This design was run with modified .lib files in place of the original ASAP7 PDK's. Gate delays, capacitances and power were changed (see the excerpt below), so these are not the results of the original ASAP7. The PDK's .lef, .gds and wire RC files are unchanged.

File: config.mk
export PLATFORM = asap7
export DESIGN_NAME = serial_sub
export DESIGN_NICKNAME = d
export VERILOG_FILES = /design/src/rtl/serial_sub.sv
export SDC_FILE = /design/constraint.sdc
export NUM_CORES = 1
export LEC_CHECK = 0
export BUFFER_PORTS_ARGS = -buffer_cell BUFx2_ASAP7_75t_R
export CORE_MARGIN = 2
export CORE_UTILIZATION = 57
export CORNER = TC
export DETAILED_ROUTE_END_ITERATION = 8
export GPL_ROUTABILITY_DRIVEN = 1
export PLACE_DENSITY = 0.81
export SYNTH_ARGS = -nofsm -noshare
export SYNTH_HDL_FRONTEND = slang
export SYNTH_SLANG_ARGS = --single-unit
export TC_NLDM_LIB_FILES = /design/modified/asap7sc7p5t_AO_RVT_TT_nldm_211120.lib /design/modified/asap7sc7p5t_INVBUF_RVT_TT_nldm_220122.lib /design/modified/asap7sc7p5t_OA_RVT_TT_nldm_211120.lib /design/modified/asap7sc7p5t_SIMPLE_RVT_TT_nldm_211120.lib /design/modified/asap7sc7p5t_SEQ_RVT_TT_nldm_220123.lib
export TNS_END_PERCENT = 5
File: constraint.sdc
# times in ps, capacitances in fF
create_clock -name clk -period 438 [get_ports clk]
set_clock_uncertainty 5 [all_clocks]
set_input_delay 0 -clock clk [delete_from_list [all_inputs] [get_ports clk]]
set_output_delay 0 -clock clk [all_outputs]
set_load 2 [all_outputs]
File: src/rtl/serial_sub.sv
// serial_sub: bit-serial subtractor, diff = sum_in - a_in (mod 2^WIDTH).
// One bit is processed per clock, LSB first. Operands are captured when a
// start request is accepted in IDLE. done pulses for one cycle once the
// result is complete.
//
// Ports:
//   clk     clock; all state updates on the rising edge
//   rst     asynchronous active-high reset
//   start   request; sampled only in IDLE
//   sum_in  minuend, captured on the accepting edge
//   a_in    subtrahend, captured on the accepting edge
//   busy    high while the FSM is not IDLE
//   done    one-cycle pulse; diff/borrow valid
//   diff    result; during SHIFT it shows partially shifted bits
//   borrow  final borrow, 1 iff sum_in < a_in (unsigned)
module serial_sub #(
  parameter int WIDTH = 8
) (
  input  logic             clk,
  input  logic             rst,
  input  logic             start,
  input  logic [WIDTH-1:0] sum_in,
  input  logic [WIDTH-1:0] a_in,
  output logic             busy,
  output logic             done,
  output logic [WIDTH-1:0] diff,
  output logic             borrow
);

  localparam int CW = $clog2(WIDTH) + 1;

  localparam logic [1:0] IDLE  = 2'd0;
  localparam logic [1:0] SHIFT = 2'd1;
  localparam logic [1:0] DONE  = 2'd2;

  logic [1:0]       state;
  logic [WIDTH-1:0] sreg, areg;
  logic [CW-1:0]    cnt;
  logic             b;

  // Current bit-step of the ripple borrow chain.
  logic d_bit, b_nxt;
  always_comb begin
    d_bit = sreg[0] ^ areg[0] ^ b;
    b_nxt = (~sreg[0] & areg[0]) | (~(sreg[0] ^ areg[0]) & b);
  end

  assign busy = (state != IDLE);
  // DONE lasts exactly one cycle, so the pulse falls out of the state.
  assign done = (state == DONE);

  always_ff @(posedge clk or posedge rst) begin
    if (rst) begin
      state  <= IDLE;
      sreg   <= '0;
      areg   <= '0;
      cnt    <= '0;
      b      <= 1'b0;
      diff   <= '0;
      borrow <= 1'b0;
    end else begin
      case (state)
        IDLE: begin
          if (start) begin
            state <= SHIFT;
            sreg  <= sum_in;
            areg  <= a_in;
            b     <= 1'b0;
            cnt   <= '0;
          end
        end
        SHIFT: begin
          // Result bits enter at the MSB so that after WIDTH steps the
          // first (LSB) bit has walked down to diff[0].
          diff <= {d_bit, diff[WIDTH-1:1]};
          sreg <= sreg >> 1;
          areg <= areg >> 1;
          b    <= b_nxt;
          cnt  <= cnt + 1'b1;
          if (cnt == CW'(WIDTH - 1)) begin
            state  <= DONE;
            borrow <= b_nxt;
          end
        end
        DONE:    state <= IDLE;
        default: state <= IDLE;
      endcase
    end
  end

endmodule
File: asap7_excerpts/config.mk
# Some lines of asap7/config.mk
# The design's config.mk overrides what is set with ?=.
export DONT_USE_CELLS          = *x1p*_ASAP7* *xp*_ASAP7*
export DONT_USE_CELLS          += SDF* ICG*
export MIN_ROUTING_LAYER       ?= M2
export MIN_CLK_ROUTING_LAYER   ?= M4
export MAX_ROUTING_LAYER       ?= M7
File: asap7_excerpts/tech.lef
# Some lines of asap7/lef/asap7_tech_1x_201209.lef
LAYER M1
  TYPE ROUTING ;
  DIRECTION VERTICAL ;
  PITCH 0.036 ;
  WIDTH 0.018 ;
END M1
LAYER M2
  TYPE ROUTING ;
  DIRECTION HORIZONTAL ;
  WIDTH 0.018 ;
  PITCH 0.045 0.036 ;
END M2
LAYER M3
  TYPE ROUTING ;
  DIRECTION VERTICAL ;
  PITCH 0.036 ;
  WIDTH 0.018 ;
END M3
LAYER M4
  TYPE ROUTING ;
  DIRECTION HORIZONTAL ;
  PITCH 0.048 ;
  WIDTH 0.024 ;
END M4
LAYER M5
  TYPE ROUTING ;
  DIRECTION VERTICAL ;
  PITCH 0.048 ;
  WIDTH 0.024 ;
END M5
LAYER M6
  TYPE ROUTING ;
  DIRECTION HORIZONTAL ;
  PITCH 0.064 ;
  WIDTH 0.032 ;
END M6
LAYER M7
  TYPE ROUTING ;
  DIRECTION VERTICAL ;
  PITCH 0.064 ;
  WIDTH 0.032 ;
  TYPE ROUTING ;
  DIRECTION VERTICAL ;
END M7
# Some lines of asap7/lef/asap7sc7p5t_28_R_1x_220121a.lef
SITE asap7sc7p5t
  CLASS CORE ;
  SIZE 0.054 BY 0.270 ;
END asap7sc7p5t
File: asap7_excerpts/setRC.tcl
# Some lines of asap7/setRC.tcl
# kohm/um and fF/um, for estimates until the routed wires are extracted.
set_layer_rc -layer M2 -resistance 4.62311E-02 -capacitance 1.84542E-01
set_layer_rc -layer M3 -resistance 3.63251E-02 -capacitance 1.53955E-01
set_layer_rc -layer M4 -resistance 2.03083E-02 -capacitance 1.89434E-01
set_layer_rc -layer M5 -resistance 1.93005E-02 -capacitance 1.71593E-01
set_layer_rc -layer M6 -resistance 1.18619E-02 -capacitance 1.76146E-01
set_layer_rc -layer M7 -resistance 1.25311E-02 -capacitance 1.47030E-01
set_wire_rc -signal -resistance 3.23151E-02 -capacitance 1.73323E-01
set_wire_rc -clock -resistance 5.13971E-02 -capacitance 1.44549E-01
File: asap7_excerpts/modified/cells.lib
/* Modified .lib (not the original ASAP7 values) */
/* An excerpt, not the whole library; the values are the modified ones that the flow read. Cells:
   for some kinds of gate, the type with the most instances after synthesis (run 1). Some cells of
   the worst setup path after synthesis (run 1) are included. Some of that path's arcs have their
   delay table, with only the index points near the path's slews and loads. Of an arc's conditions,
   only those that set its delay on the path are kept. Further tables are examples, with their first
   few index points only. All files have the units and conditions of the first. Everything else is
   left out. */
/* /design/modified/asap7sc7p5t_AO_RVT_TT_nldm_211120.lib (modified) */
library (asap7sc7p5t_AO_RVT_TT_nldm_211120) {
  delay_model : table_lookup;
  capacitive_load_unit (1,ff);
  leakage_power_unit : "1pW";
  time_unit : "1ps";
  voltage_unit : "1V";
  input_threshold_pct_fall : 50;
  input_threshold_pct_rise : 50;
  nom_voltage : 0.7;
  output_threshold_pct_fall : 50;
  output_threshold_pct_rise : 50;
  slew_lower_threshold_pct_fall : 10;
  slew_lower_threshold_pct_rise : 10;
  slew_upper_threshold_pct_fall : 90;
  slew_upper_threshold_pct_rise : 90;
  lu_table_template (delay_template_7x7_x1) {
    variable_1 : input_net_transition;
    variable_2 : total_output_net_capacitance;
  }
  power_lut_template (power_template_7x7_x1) {
    variable_1 : input_transition_time;
    variable_2 : total_output_net_capacitance;
  }
  cell (AOI21x1_ASAP7_75t_R) {
    area : 0.11664;
    leakage_power () {
      value : 208.213;
    }
    pin (Y) {
      direction : output;
      function : "(!A1 * !B) + (!A2 * !B)";
      timing () {
        related_pin : "B";
        timing_sense : negative_unate;
        timing_type : combinational;
        when : "(A1 * !A2)";
        cell_rise (delay_template_7x7_x1) {
          index_1 ("10, 20, 40");
          index_2 ("0.36, 0.72, 1.44");
          values ( \
            "16.8997, 19.2767, 24.1083", \
            "21.4464, 24.4042, 29.3939", \
            "27.6137, 31.4388, 38.1994" \
          );
        }
      }
      internal_power () {
        related_pin : "B";
        when : "(!A1 * !A2)";
        rise_power (power_template_7x7_x1) {
          index_1 ("5, 10");
          index_2 ("0.36, 0.72");
          values ( \
            "0.192779, 0.195779", \
            "0.188413, 0.192144" \
          );
        }
      }
    }
    pin (A1) {
      direction : input;
      capacitance : 0.912266;
    }
    pin (A2) {
      direction : input;
      capacitance : 0.789897;
    }
    pin (B) {
      direction : input;
      capacitance : 0.930183;
    }
  }
}
/* /design/modified/asap7sc7p5t_INVBUF_RVT_TT_nldm_220122.lib (modified) */
library (asap7sc7p5t_INVBUF_RVT_TT_nldm_211120) {
  lu_table_template (delay_template_7x7_x1) {
    variable_1 : input_net_transition;
    variable_2 : total_output_net_capacitance;
  }
  cell (BUFx12f_ASAP7_75t_R) {
    area : 0.26244;
    pin (Y) {
      direction : output;
      function : "A";
      timing () {
        related_pin : "A";
        timing_sense : positive_unate;
        timing_type : combinational;
        cell_rise (delay_template_7x7_x1) {
          index_1 ("40, 80");
          index_2 ("5.76, 11.52");
          values ( \
            "32.8312, 36.2901", \
            "41.5963, 45.1995" \
          );
        }
      }
    }
    pin (A) {
      direction : input;
      capacitance : 1.66344;
    }
  }
  cell (BUFx2_ASAP7_75t_R) {
    area : 0.0729;
    leakage_power () {
      value : 216.917;
    }
    pin (Y) {
      direction : output;
      function : "A";
      timing () {
        related_pin : "A";
        timing_sense : positive_unate;
        timing_type : combinational;
        cell_fall (delay_template_7x7_x1) {
          index_1 ("20, 40");
          index_2 ("1.44, 2.88, 5.76");
          values ( \
            "31.2229, 35.133, 41.9403", \
            "39.6554, 43.7823, 50.7045" \
          );
        }
      }
    }
    pin (A) {
      direction : input;
      capacitance : 0.379338;
    }
  }
  cell (INVx1_ASAP7_75t_R) {
    area : 0.04374;
    leakage_power () {
      value : 90.5511;
    }
    pin (Y) {
      direction : output;
      function : "!A";
    }
    pin (A) {
      direction : input;
      capacitance : 0.539337;
    }
  }
  cell (INVx4_ASAP7_75t_R) {
    area : 0.08748;
    pin (Y) {
      direction : output;
      function : "!A";
      timing () {
        related_pin : "A";
        timing_sense : negative_unate;
        timing_type : combinational;
        cell_fall (delay_template_7x7_x1) {
          index_1 ("10, 20, 40");
          index_2 ("2.88, 5.76, 11.52");
          values ( \
            "13.2347, 17.7698, 26.212", \
            "17.3405, 23.3794, 32.6741", \
            "22.7108, 31.155, 43.6604" \
          );
        }
      }
    }
    pin (A) {
      direction : input;
      capacitance : 2.03271;
    }
  }
}
/* /design/modified/asap7sc7p5t_OA_RVT_TT_nldm_211120.lib (modified) */
library (asap7sc7p5t_OA_RVT_TT_nldm_211120) {
  lu_table_template (delay_template_7x7_x1) {
    variable_1 : input_net_transition;
    variable_2 : total_output_net_capacitance;
  }
  cell (OA211x2_ASAP7_75t_R) {
    area : 0.11664;
    pin (Y) {
      direction : output;
      function : "(A1 * B * C) + (A2 * B * C)";
      timing () {
        related_pin : "A2";
        timing_sense : positive_unate;
        timing_type : combinational;
        cell_fall (delay_template_7x7_x1) {
          index_1 ("20, 40");
          index_2 ("1.44, 2.88, 5.76");
          values ( \
            "41.8784, 46.5048, 53.9381", \
            "49.6712, 54.2403, 61.6767" \
          );
        }
      }
    }
    pin (A1) {
      direction : input;
      capacitance : 0.47833;
    }
    pin (A2) {
      direction : input;
      capacitance : 0.50657;
    }
    pin (B) {
      direction : input;
      capacitance : 0.385936;
    }
    pin (C) {
      direction : input;
      capacitance : 0.396365;
    }
  }
  cell (OA21x2_ASAP7_75t_R) {
    area : 0.10206;
    leakage_power () {
      value : 309.41;
    }
    pin (Y) {
      direction : output;
      function : "(A1 * B) + (A2 * B)";
    }
    pin (A1) {
      direction : input;
      capacitance : 0.54359;
    }
    pin (A2) {
      direction : input;
      capacitance : 0.573193;
    }
    pin (B) {
      direction : input;
      capacitance : 0.561201;
    }
  }
}
/* /design/modified/asap7sc7p5t_SIMPLE_RVT_TT_nldm_211120.lib (modified) */
library (asap7sc7p5t_SIMPLE_RVT_TT_nldm_211120) {
  lu_table_template (delay_template_7x7_x1) {
    variable_1 : input_net_transition;
    variable_2 : total_output_net_capacitance;
  }
  power_lut_template (power_template_7x7_x1) {
    variable_1 : input_transition_time;
    variable_2 : total_output_net_capacitance;
  }
  cell (AND2x2_ASAP7_75t_R) {
    area : 0.08748;
    pin (Y) {
      direction : output;
      function : "(A * B)";
      timing () {
        related_pin : "A";
        timing_sense : positive_unate;
        timing_type : combinational;
        cell_fall (delay_template_7x7_x1) {
          index_1 ("5, 10, 20");
          index_2 ("1.44, 2.88, 5.76");
          values ( \
            "33.5864, 38.8482, 47.7824", \
            "36.498, 41.9222, 50.7279", \
            "42.7049, 47.9329, 56.7983" \
          );
        }
      }
    }
    pin (A) {
      direction : input;
      capacitance : 0.468826;
    }
    pin (B) {
      direction : input;
      capacitance : 0.510532;
    }
  }
  cell (AND3x1_ASAP7_75t_R) {
    area : 0.08748;
    leakage_power () {
      value : 147.11;
    }
    pin (Y) {
      direction : output;
      function : "(A * B * C)";
    }
    pin (A) {
      direction : input;
      capacitance : 0.572062;
    }
    pin (B) {
      direction : input;
      capacitance : 0.536425;
    }
    pin (C) {
      direction : input;
      capacitance : 0.535721;
    }
  }
  cell (FAx1_ASAP7_75t_R) {
    area : 0.20412;
    leakage_power () {
      value : 392.55;
    }
    pin (CON) {
      direction : output;
      function : "(!A * !B) + (!A * !CI) + (!B * !CI)";
      timing () {
        related_pin : "A";
        timing_sense : negative_unate;
        timing_type : combinational;
        cell_rise (delay_template_7x7_x1) {
          index_1 ("5, 10");
          index_2 ("0.72, 1.44, 2.88");
          values ( \
            "30.3097, 39.2009, 56.8862", \
            "32.8344, 41.8105, 59.4741" \
          );
        }
      }
    }
    pin (SN) {
      direction : output;
      function : "(A * B * !CI) + (A * !B * CI) + (!A * B * CI) + (!A * !B * !CI)";
    }
    pin (A) {
      direction : input;
      capacitance : 1.29714;
    }
    pin (B) {
      direction : input;
      capacitance : 1.41766;
    }
    pin (CI) {
      direction : input;
      capacitance : 1.06107;
    }
  }
  cell (NAND2x1_ASAP7_75t_R) {
    area : 0.08748;
    leakage_power () {
      value : 104.008;
    }
    pin (Y) {
      direction : output;
      function : "(!A) + (!B)";
      timing () {
        related_pin : "A";
        timing_sense : negative_unate;
        timing_type : combinational;
        cell_rise (delay_template_7x7_x1) {
          index_1 ("5, 10, 20");
          index_2 ("0.72, 1.44, 2.88");
          values ( \
            "19.0939, 24.548, 35.186", \
            "22.2502, 27.8834, 38.4858", \
            "28.9813, 34.5083, 45.2421" \
          );
        }
      }
    }
    pin (A) {
      direction : input;
      capacitance : 0.752539;
    }
    pin (B) {
      direction : input;
      capacitance : 0.752652;
    }
  }
  cell (NOR2x1_ASAP7_75t_R) {
    area : 0.08748;
    leakage_power () {
      value : 104.22;
    }
    pin (Y) {
      direction : output;
      function : "(!A * !B)";
      timing () {
        related_pin : "A";
        timing_sense : negative_unate;
        timing_type : combinational;
        cell_rise (delay_template_7x7_x1) {
          index_1 ("5, 10, 20");
          index_2 ("0.72, 1.44, 2.88");
          values ( \
            "13.4844, 17.5607, 25.5911", \
            "15.669, 19.7775, 27.8496", \
            "19.1375, 23.7092, 31.8246" \
          );
        }
      }
    }
    pin (A) {
      direction : input;
      capacitance : 0.961306;
    }
    pin (B) {
      direction : input;
      capacitance : 0.976493;
    }
  }
  cell (OR3x1_ASAP7_75t_R) {
    area : 0.08748;
    leakage_power () {
      value : 205.476;
    }
    pin (Y) {
      direction : output;
      function : "(A) + (B) + (C)";
      timing () {
        related_pin : "A";
        timing_sense : positive_unate;
        timing_type : combinational;
        cell_rise (delay_template_7x7_x1) {
          index_1 ("5, 10");
          index_2 ("0.72, 1.44, 2.88");
          values ( \
            "21.0214, 25.8567, 35.0455", \
            "23.669, 28.4951, 37.6985" \
          );
        }
      }
      internal_power () {
        related_pin : "C";
        rise_power (power_template_7x7_x1) {
          index_1 ("5, 10");
          index_2 ("0.72, 1.44");
          values ( \
            "0.060857, 0.0634032", \
            "0.0586132, 0.0611121" \
          );
        }
      }
    }
    pin (A) {
      direction : input;
      capacitance : 0.603339;
    }
    pin (B) {
      direction : input;
      capacitance : 0.564123;
    }
    pin (C) {
      direction : input;
      capacitance : 0.564415;
    }
  }
  cell (TIEHIx1_ASAP7_75t_R) {
    area : 0.04374;
    leakage_power () {
      value : 1.78874;
    }
    pin (H) {
      direction : output;
      function : "1";
    }
  }
}
/* /design/modified/asap7sc7p5t_SEQ_RVT_TT_nldm_220123.lib (modified) */
library (asap7sc7p5t_SEQ_RVT_TT_nldm_220123) {
  lu_table_template (delay_template_7x7) {
    variable_1 : input_net_transition;
    variable_2 : total_output_net_capacitance;
  }
  power_lut_template (passive_power_template_7x1) {
    variable_1 : input_transition_time;
  }
  cell (DFFASRHQNx1_ASAP7_75t_R) {
    area : 0.37908;
    leakage_power () {
      value : 504.971;
    }
    pin (QN) {
      direction : output;
      function : "IQN";
      timing () {
        related_pin : "CLK";
        timing_sense : non_unate;
        timing_type : rising_edge;
        cell_rise (delay_template_7x7) {
          index_1 ("5, 10");
          index_2 ("1.44, 2.88, 5.76");
          values ( \
            "108.992, 125.453, 152.68", \
            "112.318, 128.79, 156.018" \
          );
        }
      }
    }
    pin (CLK) {
      direction : input;
      capacitance : 0.342545;
      internal_power () {
        when : "(!D * !RESETN * !SETN * !QN)";
        rise_power (passive_power_template_7x1) {
          index_1 ("5, 10");
          values ( \
            "0.154868, 0.153183" \
          );
        }
      }
    }
    pin (D) {
      direction : input;
      capacitance : 0.415642;
    }
    pin (RESETN) {
      direction : input;
      capacitance : 0.547445;
    }
    pin (SETN) {
      direction : input;
      capacitance : 0.798793;
    }
    ff (IQN,IQNN) {
      clear : "!SETN";
      clocked_on : "CLK";
      next_state : "!D";
      preset : "!RESETN";
    }
  }
}
# results with the modified .lib
# Cells and area after synthesis (run 1), for the excerpt's cell types
# cell_type n area_um2
set synth_cells_by_type {}
lappend synth_cells_by_type {DFFASRHQNx1 32 12.131}
lappend synth_cells_by_type {INVx1 30 1.312}
lappend synth_cells_by_type {OR3x1 23 2.012}
lappend synth_cells_by_type {OA21x2 15 1.531}
lappend synth_cells_by_type {AOI21x1 14 1.633}
lappend synth_cells_by_type {OA211x2 14 1.633}
lappend synth_cells_by_type {BUFx2 7 0.510}
lappend synth_cells_by_type {NAND2x1 5 0.437}
lappend synth_cells_by_type {AND3x1 4 0.350}
lappend synth_cells_by_type {NOR2x1 3 0.262}
lappend synth_cells_by_type {AND2x2 2 0.175}
lappend synth_cells_by_type {BUFx12f 1 0.262}
lappend synth_cells_by_type {FAx1 1 0.204}
lappend synth_cells_by_type {INVx4 1 0.087}
lappend synth_cells_by_type {TIEHIx1 1 0.044}
lappend synth_cells_by_type {{other types (11)} 16 1.983}
lappend synth_cells_by_type {total 169 24.567}

# Cell delays on the worst setup path before layout (run 1)
# OpenSTA, ideal clock, no wires.
dict set report synth_launch {
  kind {reg-to-reg}
  launch_clock_arrival_ps 0.0
}
# cell_type arc edge_in_out input_slew_ps fanout output_load_fF cell_delay_ps out_arrival_ps
set synth_arcs {}
lappend synth_arcs {DFFASRHQNx1 CLK->QN rise->rise 0.0 1 1.66 108.2 108.2}
lappend synth_arcs {BUFx12f A->Y rise->rise 54.7 10 7.24 37.0 145.2}
lappend synth_arcs {INVx4 A->Y rise->fall 15.8 6 3.72 17.2 162.4}
lappend synth_arcs {AND2x2 A->Y fall->fall 18.3 5 2.35 44.9 207.3}
lappend synth_arcs {BUFx2 A->Y fall->fall 21.8 10 5.67 42.5 249.8}
lappend synth_arcs {OA211x2 A2->Y fall->fall 30.8 1 0.93 44.4 294.3}
lappend synth_arcs {AOI21x1 B->Y fall->rise 16.2 1 0.42 20.1 314.4}
dict set report synth_path_end {
  t_arrival_ps 314.4
  t_required_ps 382.9
  slack_ps 68.5
}

# results with the modified .lib
==> results of run 1 <==
worst min-delay path: cells and delay by family:
kind | cells | cell delay, ps
AO/OA/AOI/OAI | 2 | 56
buffers and inverters | 2 | 49
timing repair:
action / 4_1_cts / 5_1_grt
setup buffers: 0 / 0
hold endpoints to repair: 51 / 1
hold buffers: 35 / 1
placed cells by master (no fill, tap or decap), types with 2 or more instances in the layout:
cell type,instances
OA211x2_ASAP7_75t_R,14
BUFx6f_ASAP7_75t_R,5
INVx2_ASAP7_75t_R,2
BUFx2_ASAP7_75t_R,72
INVx1_ASAP7_75t_R,29
NAND2x1_ASAP7_75t_R,5
AND2x2_ASAP7_75t_R,2
AOI21x1_ASAP7_75t_R,14
TIEHIx1_ASAP7_75t_R,32
OAI22x1_ASAP7_75t_R,2
AND3x1_ASAP7_75t_R,4
OR3x1_ASAP7_75t_R,23
NOR2x1_ASAP7_75t_R,3
AO21x1_ASAP7_75t_R,3
DFFASRHQNx1_ASAP7_75t_R,32
OA21x2_ASAP7_75t_R,15
metal layers:
metal	part of all wire	track usage
M7	0	0
M6	0	0
M5	0.022	0.01267
M4	0.11	0.01957
M3	0.53	0.1238
M2	0.33	0.1182
area by class of cell:
| class | instances | area (um2) |
|---|---|---|
| inverters | 33 | 1.575 |
| well taps | 46 | 1.341 |
| multi-input cells | 91 | 9.594 |
| tie cells | 32 | 1.400 |
| flip-flops and latches | 32 | 12.13 |
| repair buffers | 70 | 5.468 |
| clock buffers | 8 | 0.6269 |
| fillers | 184 | 8.106 |
kinds of logic (layout without fill, tap and decap cells):
| family | after synthesis | in the layout | share of synthesized area |
|---|---|---|---|
| DFF | 32 | 32 | 0.4938 |
| adders and majority gates | 1 | 1 | 0.008309 |
| and+or+nand+nor | 39 | 39 | 0.1484 |
| other | 1 | 32 | 0.001780 |
| AOI/OAI and AO/OA | 51 | 51 | 0.2338 |
| buffers and inverters | 45 | 111 | 0.1139 |
how the worst min path moves through the flow:
stage / to / slack [ps] / cells after the start
after global routing: cnt[1] / 4 / 4
final: cnt[1] / 4 / 4
after CTS: cnt[2] / 0.04 / 5
after detailed placement: diff[0] / 19 / 2
after floorplan: areg[0] / 18 / 1
after global placement: borrow / 18 / 2
sequential cells by signal, indices dropped and copies added (netlist names):
register	flops
diff	8
b	1
borrow	1
sreg	8
areg	8
state	2
cnt	4
metrics by stage:
| step | instances | worst slack, ps |
|---|---|---|
| 2_1_floorplan | 200 | 68.55 |
| 3_3_place_gp | 268 | 46.58 |
| 3_5_place_dp | 268 | 38.76 |
| 4_1_cts | 311 | 14.41 |
| 5_1_grt | 312 | 1.674 |
| 6_report | 312 | 12.47 |
power breakdown:
group | switching (mW) | internal, mW
logic | 0.120 | 0.106
clock network | 0.0222 | 0.0120
registers | 0.0267 | 0.0832
total | 0.169 | 0.201
==> summary.md, run 1 <==
The run finished with clean final reports. The first global-routing pass estimated 836 um of wire. The via total after detailed routing came out at 1,927.

The count of synthesis-stage warnings from yosys is 1, and the arrival time at the worst endpoint is 455 ps. Once the clock tree was built, the resizer swapped 0 gates to a different size. Setup repair after global routing left no endpoint under its margin. Via count of the first global-routing pass: 1,771.

The tools report the launching instance or port of the critical path as state[0]. The worst endpoint required time came out at 468 ps. The critical register-to-register path startpoint is state[0]. Setup violations remaining at the end of the flow were counted as 0. The region available for standard cell placement spans 40.24 um2.

The number of sinks on the clock net is 32. The worst hold path belongs to the class in -> reg. The fraction of layout cells with a size suffix above 1 came out at 0.4323.

After synthesis, the cell types taking the most area are DFFASRHQNx1_ASAP7_75t_R (49%), OR3x1_ASAP7_75t_R (8.2%), AOI21x1_ASAP7_75t_R (6.6%), OA211x2_ASAP7_75t_R (6.6%), OA21x2_ASAP7_75t_R (6.2%). The top fanout value on the critical path is 15, and the count of boundary I/O pins is 30. Minimum period implied by the final worst setup slack: 425.5 ps. Clock latency on the worst-skew pair, taken at its later pin, is 61 ps. The overall routed net length is 508 um.

The half-perimeter wire length of the detailed placement result was 345 um; the wire length on M3 was 269 um. Row generation in the floorplan step produced 23 rows. The power per standard cell area came out at 11,540 mW/mm2. In this design, the largest share of critical-path delay is due to flip-flops. The sequential-to-total area share from yosys stat is 0.4938. The synthesized netlist contains 26 unique library cells. Detailed routing placed a total of 57 um of wire on M4. The clock passes through at most 2 buffers. The final-report hold violation count is 0, and the post-synthesis to final-layout area growth is 30.80%. The run gives 28.88 um2 as the placed cell area. Counting instances in the post-synthesis netlist gives the leading cell types as DFFASRHQNx1_ASAP7_75t_R (32), INVx1_ASAP7_75t_R (30), OR3x1_ASAP7_75t_R (23). For the worst max-slew margin expressed relative to the limit, the log shows 0.5655.

After detailed routing, the average wire length per cell comes to 1.628 um. For the starting utilization of the core area, the log shows 0.6105. Setup slack of the most critical reg-to-reg path: 12 ps. TritonCTS built the clock tree. The fraction of synthesized cell area taken by the top area cell type was 0.4938; the die boundary width was 10.57 um. In this run the mean area of a mapped cell was 0.1454 um2. The logs give 3.830 ps for the post-route worst hold slack and 3.981 mV for the worst-case vdd ir drop. Walking the worst path, the cells encountered are INVx4 > AND2x2 > OA211x2 > AOI21x1 > BUFx2.

For the DRC violation total after the first TritonRoute iteration, the log shows 69. The clock root buffer was BUFx2_ASAP7_75t_R. The post-route core utilization is 0.7986. The cell area that synthesis handed to floorplanning was 24.57 um2. The element type at the critical path end is a flip-flop. The die covers 111.6 um2. The slowest stage of the critical path belongs to the cell DFFASRHQNx1_ASAP7_75t_R. The final estimated routing congestion in global placement is 0.5047. In the routed layout, each cell is associated on average with a via count of 6.176. The timing-limited maximum frequency was 2350 MHz. The most frequent cell after synthesis was DFFASRHQNx1_ASAP7_75t_R. The die height is 10.57 um, and the final global-route overflow total is 0. The critical path buffer and inverter count is 2.

The analysis attributes to cell leakage a power of 36.13 nW. The H-tree generated during clock tree synthesis spans 2 levels. The number of cells on the critical path works out to 5. The startpoint of the worst hold path was start. The share of flip-flops with an asynchronous set or reset after synthesis was 1.000. The count of nets left with antenna violations once routing finished came out at 0. The overall power consumption was 0.3707 mW; the number of buffers inserted during clock tree synthesis was 5. The top cell type by total area after synthesis was DFFASRHQNx1_ASAP7_75t_R. Entering global routing, the biggest net connects 33 pins.

The instance count of the mapped netlist came out at 169. The worst-margin pin slew came out at 139.0 ps. The synthesized design contains 32 register bits. The critical path is of the reg -> reg type. The total track usage is 0.05697, and the post-route cell area is 32.13 um2. The capture instance of the worst register-to-register path is sreg[0].

The final max-slew violation count came out at 0. For this run, design rule violations remaining after detail routing come to 0. Across the run, the number of max-cap violations was 0. Post-CTS clock slew at the launch and capture registers of the worst setup and hold paths: 33 ps. Main flop type after synthesis: DFFASRHQNx1_ASAP7_75t_R.

The first detailed-routing pass ran for 4 iterations. The final net count is 285. The count of buffers added on input and output ports is 29. The worst setup path is launched from a flip-flop. Measured in cells, the most critical reg-to-reg path has a length of 5. The most critical setup path has its endpoint at sreg[0]. In this design, the stage delay of the slowest critical-path cell is 160 ps. The final cycle utilization of the critical path works out to 0.9715.

0 antenna diodes ended up in the layout. The logs give 168 um for the total routed wire length on the M2 layer and 0 ps for the final setup TNS.
Power figures use the tool's default switching activity.
==> run 2: changes to the inputs <==
--- a/config.mk
+++ b/config.mk
@@ -6,12 +6,13 @@
 export NUM_CORES = 1
 export LEC_CHECK = 0
 export BUFFER_PORTS_ARGS = -buffer_cell BUFx2_ASAP7_75t_R
+export CAP_MARGIN = 5
 export CORE_MARGIN = 2
 export CORE_UTILIZATION = 57
 export CORNER = TC
 export DETAILED_ROUTE_END_ITERATION = 8
 export GPL_ROUTABILITY_DRIVEN = 1
-export PLACE_DENSITY = 0.81
+export PLACE_DENSITY = 0.82
 export SYNTH_ARGS = -nofsm -noshare
 export SYNTH_HDL_FRONTEND = slang
 export SYNTH_SLANG_ARGS = --single-unit
# results with the modified .lib
==> summary.md, run 2 (synthesized netlist as in run 1, its figures left out) <==
The run gives 5 (unchanged) as the number of buffers inserted during clock tree synthesis. The overall power consumption came out at 0.3660 mW (-1.3%). Cell depth of the worst flop-to-flop path: 5 (unchanged). The capture point of the critical path is areg[3].

The run finished with clean final reports. Master of the slowest instance on the critical path: DFFASRHQNx1_ASAP7_75t_R. In this run the critical register-to-register path is captured at areg[3]. The logs give 171 um (+1.8%) for the total routed wire length on the M2 layer and 0 (unchanged) for the number of maximum-capacitance constraint violations. Number of buffers inserted to repair setup after CTS: 0 (unchanged). The power per standard cell area was 11,400 mW/mm2 (-1.2%); the number of rows created at floorplan was 23 (unchanged). The residual antenna-violating net count after detailed routing was 0 (unchanged); the final cycle utilization of the critical path was 0.9742 (+0.002652). The launching element type of the critical path was a flip-flop.

Element type at the critical path end: a flip-flop. The run gives 0.5184 (+2.7%) as the final estimated routing congestion in global placement. In the final layout, the registers with the most flip-flops are areg (8), diff (8), sreg (8). The run gives 850 um (+1.7%) as the wire length of the first global-routing pass.

The critical register-to-register path startpoint was state[0]. Setup repair after global routing left no endpoint under its margin. The tools report the final max-slew violation count as 0 (unchanged). The worst-margin pin slew is 138.4 ps (-0.5962 ps). The cell sitting at the root of the clock tree is a BUFx2_ASAP7_75t_R. The fraction of layout cells with a size suffix above 1 came out at 0.4323 (unchanged). TritonCTS built the clock tree. The logs give 1,827 (+3.2%) for the via count of the first global-routing pass and 513 um (+0.98%) for the overall routed net length. The clock latency of the later-clocked register in the worst-skew pair is 63 ps (+2 ps).

The M4 routed wirelength is 48 um (-16%). The tools report the final cell count without fillers as 312 (unchanged). The minimum period implied by the final worst setup slack is 426.7 ps (+1.162 ps). The logs give 268 (unchanged) for the number of instances in the placed design and 3 (-1) for the iteration count of the initial detailed-routing pass. The count of inserted antenna diode cells is 0 (unchanged), and the die height is 10.57 um (unchanged). The timing-limited maximum frequency is 2344 MHz (-0.27%), and the number of design rule violations left after detail routing is 0 (unchanged). For the area taken by multi-input logic gates, the log shows 9.594 um2 (unchanged).

Number of sinks on the clock net: 32 (unchanged). Critical path buffer and inverter count: 2 (unchanged). The tools report the final setup TNS as 0 ps (unchanged). H-tree depth: 2 (unchanged). Number of cells on the critical path: 5 (unchanged). Among cell families on the critical path, the largest total delay comes from flip-flops.

The post-synthesis to final-layout area growth came out at 30.68% (about the same). The final net count was 285 (unchanged); the worst-case vdd ir drop was 4.082 mV (+2.5%). For the die footprint, the log shows 111.6 um2 (unchanged). The critical path starts at state[0]. The tools report the total of endpoints with negative setup slack in the final report as 0 (unchanged). For the wire length on M3, the log shows 271 um (+0.74%). The worst max-slew margin expressed relative to the limit was 0.5674 (+0.001863); the setup slack of the most critical reg-to-reg path was 11 ps (about the same). The via total after detailed routing was 1,925 (-0.10%); the die boundary width was 10.57 um (unchanged).

The number of buffers added on ports is 29 (unchanged). The starting utilization of the core area was 0.6105 (unchanged). The largest incremental delay on the critical path is 119 ps (-41 ps), and the maximum number of pins on one net before global-route repair is 33 (unchanged). For the floorplan core area, the log shows 40.24 um2 (unchanged). The DRC violation total after the first TritonRoute iteration was 67 (-2.9%); the post-CTS clock slew at the launch and capture registers of the worst setup and hold paths was 34 ps (about the same).

The half-perimeter wire length of the detailed placement result was 357 um (+3.5%); the leakage power summed over all cells was 36.31 nW (+0.52%). Most frequent standard cell in the layout excluding fill and tap cells: BUFx2_ASAP7_75t_R. The via-per-instance ratio was 6.170 (-0.10%).

The arrival time at the worst endpoint was 450 ps (-5 ps); the number of cells on the worst hold path was 4 (unchanged). For the final global-route overflow total, the log shows 0 (unchanged). Classification of the worst setup path: reg -> reg.

Walking the worst path, the cells encountered are BUFx6f > INVx4 > AND2x2 > OA211x2 > AOI21x1. The count of boundary I/O pins was 30 (unchanged). In the layout the commonest cells are BUFx2_ASAP7_75t_R (70), DFFASRHQNx1_ASAP7_75t_R (32), TIEHIx1_ASAP7_75t_R (32).

The logs give 28.88 um2 (unchanged) for the placed cell area and 0 (unchanged) for the final-report hold violation count. The worst hold path belongs to the class in -> reg. For the buffer levels on the longest clock path, the log shows 2 (unchanged).

Average wire per cell in the routed design: 1.644 um (+0.98%). The final-layout fill cell count is 198 (+7.6%). The top fanout value on the critical path works out to 28 (+13). The flip-flop and latch area is 12.13 um2 (unchanged). Worst endpoint required time: 462 ps (-6 ps).

The tools report the total track usage as 0.05869 (+0.001724). For the post-route cell area, the log shows 32.11 um2 (about the same).
==> run 2: changes by cell type in the layout (fill, tap and decap cells not counted), sizes merged <==
cell / delta
BUF: -2
INV: +2
==> run 2: worst min path at each step <==
stage	startpoint	endpoint	slack (ps)
final	start	b	12
after global routing	sum_in[0]	sreg[0]	9
after CTS	start	b	9
after detailed placement	rst	b	19
after global placement	rst	borrow	18
after floorplan	rst	areg[0]	18
==> run 2: power by group <==
| part | switching, mW | internal, mW |
|---|---|---|
| logic | 0.121 | 0.103 |
| registers | 0.0252 | 0.0831 |
| clock network | 0.0240 | 0.0101 |
==> run 2: what timing repair did <==
| action | 4_1_cts | 5_1_grt |
|---|---|---|
| setup endpoints to repair | 0 | 0 |
| hold endpoints to repair | 51 | 0 |
| hold buffers | 36 | 0 |
| gates resized for setup | 0 | 0 |
==> run 2: worst min-delay path, stage by stage <==
cell and delay, ps:
BUFx2_ASAP7_75t_R 17, BUFx2_ASAP7_75t_R 28, OA21x2_ASAP7_75t_R 51, OAI22x1_ASAP7_75t_R 18
==> run 2: layer usage <==
metal | vias up | global-route usage | part of all wire
M1 | 718 | - | -
M4 | 26 | 0.02319 | 0.094
M5 | 0 | 0.01937 | 0.043
M3 | 122 | 0.1266 | 0.53
M7 | - | 0 | 0
M2 | 1059 | 0.1148 | 0.33
M6 | 0 | 0 | 0
==> run 2: metrics by stage <==
stage	hold WS, ps	util	setup WS [ps]
detailed placement	18.98	0.7178	23.95
global route	8.680	0.7978	2.637
finish	11.67	0.7978	11.31
floorplan	17.53	-	68.55
CTS	9.387	0.7978	18.94
global placement	18.04	0.7178	31.27
==> run 2: area by class of cell <==
| class | instances | area share |
|---|---|---|
| Clock buffer | 6 | 0.01499 |
| Sequential cell | 32 | 0.3778 |
| Timing Repair Buffer | 70 | 0.1703 |
| Tap cell | 46 | 0.04178 |
| Inverter | 33 | 0.04905 |
| Multi-Input combinational cell | 91 | 0.2988 |
| Tie cell | 32 | 0.04360 |
| Clock inverter | 2 | 0.003633 |
==> run 3: changes to the inputs <==
--- a/config.mk
+++ b/config.mk
@@ -5,14 +5,16 @@
 export SDC_FILE = /design/constraint.sdc
 export NUM_CORES = 1
 export LEC_CHECK = 0
-export BUFFER_PORTS_ARGS = -buffer_cell BUFx2_ASAP7_75t_R
 export CAP_MARGIN = 5
+export CORE_ASPECT_RATIO = 0.5
 export CORE_MARGIN = 2
-export CORE_UTILIZATION = 57
+export CORE_UTILIZATION = 62
 export CORNER = TC
 export DETAILED_ROUTE_END_ITERATION = 8
+export DONT_BUFFER_PORTS = 1
 export GPL_ROUTABILITY_DRIVEN = 1
-export PLACE_DENSITY = 0.82
+export PLACE_DENSITY = 0.81
+export SLEW_MARGIN = 30
 export SYNTH_ARGS = -nofsm -noshare
 export SYNTH_HDL_FRONTEND = slang
 export SYNTH_SLANG_ARGS = --single-unit
# results with the modified .lib
==> summary.md, run 3 (synthesized netlist as in run 1, its figures left out) <==
Die height: 8.451 um (-20%). The worst endpoint required time was 471 ps (+9 ps). The post-synthesis to final-layout area growth came out at 30.33%. The worst-margin pin slew is 151.1 ps (+12.70 ps). The residual antenna-violating net count after detailed routing was 0 (unchanged); the final-report hold violation count was 0 (unchanged).

The run finished with clean final reports. TritonCTS built the clock tree. For the post-placement setup slack, the log shows 31.54 ps (+7.597 ps). For the starting utilization of the core area, the log shows 0.6892 (+0.07866).

The final net count came out at 277 (-2.8%). The logs give 0 (unchanged) for the total of endpoints with negative setup slack in the final report and 3 (unchanged) for the iteration count of the initial detailed-routing pass. The tools report the die footprint as 109.0 um2 (-2.3%). The number of buffers added on ports is 0 (-100%), and the top fanout value on the critical path is 28 (unchanged). The run gives 0.5418 (+4.5%) as the final estimated routing congestion in global placement.

The via total after detailed routing is 1,934 (+0.47%), and the clock latency of the later-clocked register in the worst-skew pair is 65 ps (+2 ps). The run gives 0.5277 (-0.03970) as the worst max-slew margin expressed relative to the limit. The post-CTS clock slew at the launch and capture registers of the worst setup and hold paths is 39 ps (+4 ps). The kind of cell adding the most delay to the critical path was compound AO/OA/AOI/OAI gates. The critical path buffer and inverter count works out to 3 (+1). Leaving out fill and tap cells, the most frequent cells in the layout are BUFx2_ASAP7_75t_R (60), DFFASRHQNx1_ASAP7_75t_R (32), TIEHIx1_ASAP7_75t_R (32). The minimum period implied by the final worst setup slack came out at 416.2 ps (-10.46 ps). Master of the slowest instance on the critical path: DFFASRHQNx1_ASAP7_75t_R. The run gives 0 (unchanged) as the number of maximum-capacitance constraint violations. The logs give 0 (unchanged) for the final max-slew violation count and 33 (unchanged) for the maximum number of pins on one net before global-route repair. The element type at the critical path end is a flip-flop. H-tree depth: 2 (unchanged). M4 routed wirelength: 82 um (+71%).

The total track usage was 0.06501 (+0.006323). The run gives 116 (-41%) as the final-layout fill cell count. The average wire per cell in the routed design works out to 1.938 um (+18%). The run gives 0 (unchanged) as the number of design rule violations left after detail routing.

The setup slack of the most critical reg-to-reg path is 22 ps (+10 ps). The leakage power summed over all cells came out at 38.59 nW (+6.3%). Worst hold path class: in -> reg. The worst-case vdd ir drop is 3.853 mV (-5.6%), and the wire length of the first global-routing pass is 896 um (+5.4%).

The signal on the critical path passes through BUFx6f > INVx4 > OA21x2 > OA211x2 > AOI21x1 > BUFx2. The share of total power in sequential cells is 0.262 (-0.034), and the number of buffers inserted during clock tree synthesis is 5 (unchanged). Number of sinks on the clock net: 32 (unchanged).

The overall routed net length is 558 um (+8.8%). The via-per-instance ratio is 6.715 (+8.8%), and the largest incremental delay on the critical path is 121 ps (+2 ps). The worst setup path is launched from a flip-flop. Setup repair after global routing left no endpoint under its margin. In the final layout, the registers with the most flip-flops are areg (8), diff (8), sreg (8). The total routed wire length on the M2 layer is 183 um (+7.0%), and the count of boundary I/O pins is 30 (unchanged).

The timing-limited maximum frequency is 2403 MHz (+2.5%), and the clock network power share is 0.152 (+0.059). The clock root buffer is BUFx2_ASAP7_75t_R. By startpoint and endpoint, the worst setup path is classified as reg -> reg. The fraction of layout cells with a size suffix above 1 works out to 0.4147 (-0.01760). The switching power as a share of total power came out at 0.4370 (-0.02760). The power per standard cell area works out to 12,890 mW/mm2 (+13%).

The final setup TNS was 0 ps (unchanged); the final global-route overflow total was 0 (unchanged). The logs give 0.2323 mW (+19%) for the internal portion of total power and 449 ps (about the same) for the arrival time at the worst endpoint. Wire length on M3: 272 um (+0.37%). Net switching power of the design: 0.1803 mW (+6.0%). The count of inserted antenna diode cells is 0 (unchanged), and the die boundary width is 12.90 um (+22%). The number of rows created at floorplan is 15 (-35%). The run gives 68 (+1.5%) as the DRC violation total after the first TritonRoute iteration. Leaving out fill and tap cells, the most frequent cell in the layout is BUFx2_ASAP7_75t_R. For the smallest setup slack after layout, the log shows 21.78 ps (+10.46 ps).

The half-perimeter wire length of the detailed placement result was 320.9 um (-10%). The via count of the first global-routing pass was 1,779 (-2.6%); the floorplan core area was 35.65 um2 (-11%). The portion of total power attributed to combinational logic came out at 0.586 (-0.025).

The final cycle utilization of the critical path was 0.9503 (-0.02389); the buffer levels on the longest clock path was 2 (unchanged).
-- run 3: power groups by stage --
stage | logic (mW) | registers, mW | clock network, mW
floorplan | 0.192 | 0.106 | 0
global placement | 0.205 | 0.109 | 0
detailed placement | 0.208 | 0.110 | 0
CTS | 0.232 | 0.108 | 0.0616
global route | 0.254 | 0.110 | 0.0653
finish | 0.242 | 0.108 | 0.0626
-- run 3: path summary, 6_finish.rpt --
check / cells past startpoint / startpoint / end
max reg2reg: 6 / state[0] / areg[4]
min in group asynchronous: 6 / rst / diff[0]
min reg2reg: 1 / b / b
max in group asynchronous: 6 / rst / areg[6]
max: 6 / state[0] / areg[4]
min: 6 / a_in[0] / areg[0]
-- run 3: area by class of cell --
cell class	instances	area (um2)	share of cell area
multi-input combinational	91	9.652	0.3015
inverter	33	1.575	0.04918
sequential	32	12.13	0.3789
tap	30	0.8748	0.02732
tie	32	1.400	0.04372
clock buffer	8	1.356	0.04235
timing repair buffer	62	5.030	0.1571
-- run 3: repair_timing --
item	in CTS	in global routing
setup buffers	0	1
endpoints found under the hold margin	54	0
hold buffers	55	0
gates resized for setup	0	1
endpoints found under the setup margin	0	10
-- run 3: layer usage --
layer,vias to the layer above,part of all wire,GRT usage
M1,701,-,-
M2,1050,0.33,0.1380
M3,161,0.49,0.1290
M4,22,0.15,0.03149
M5,0,0.034,0.01886
M6,0,0,0
M7,-,0,0
-- run 3: stage by stage --
step	total power, mW	hold slack [ps]	instances	util	area (um2)
after floorplan	0.2983	17.53	200	-	25.92
after global placement	0.3138	-7.519	224	0.7419	26.45
after detailed placement	0.3186	-6.577	224	0.7419	26.45
after CTS	0.4019	6.080	287	0.8924	31.81
after global routing	0.4294	6.051	288	0.8982	32.02
final	0.4126	10.09	288	0.8982	32.02
-- run 3: worst register-to-register path, stage delays in order, from the launching register on --
cell,delay [ps]
DFFASRHQNx1_ASAP7_75t_R,121
BUFx6f_ASAP7_75t_R,49
INVx4_ASAP7_75t_R,35
OA21x2_ASAP7_75t_R,60
OA211x2_ASAP7_75t_R,65
AOI21x1_ASAP7_75t_R,23
BUFx2_ASAP7_75t_R,32
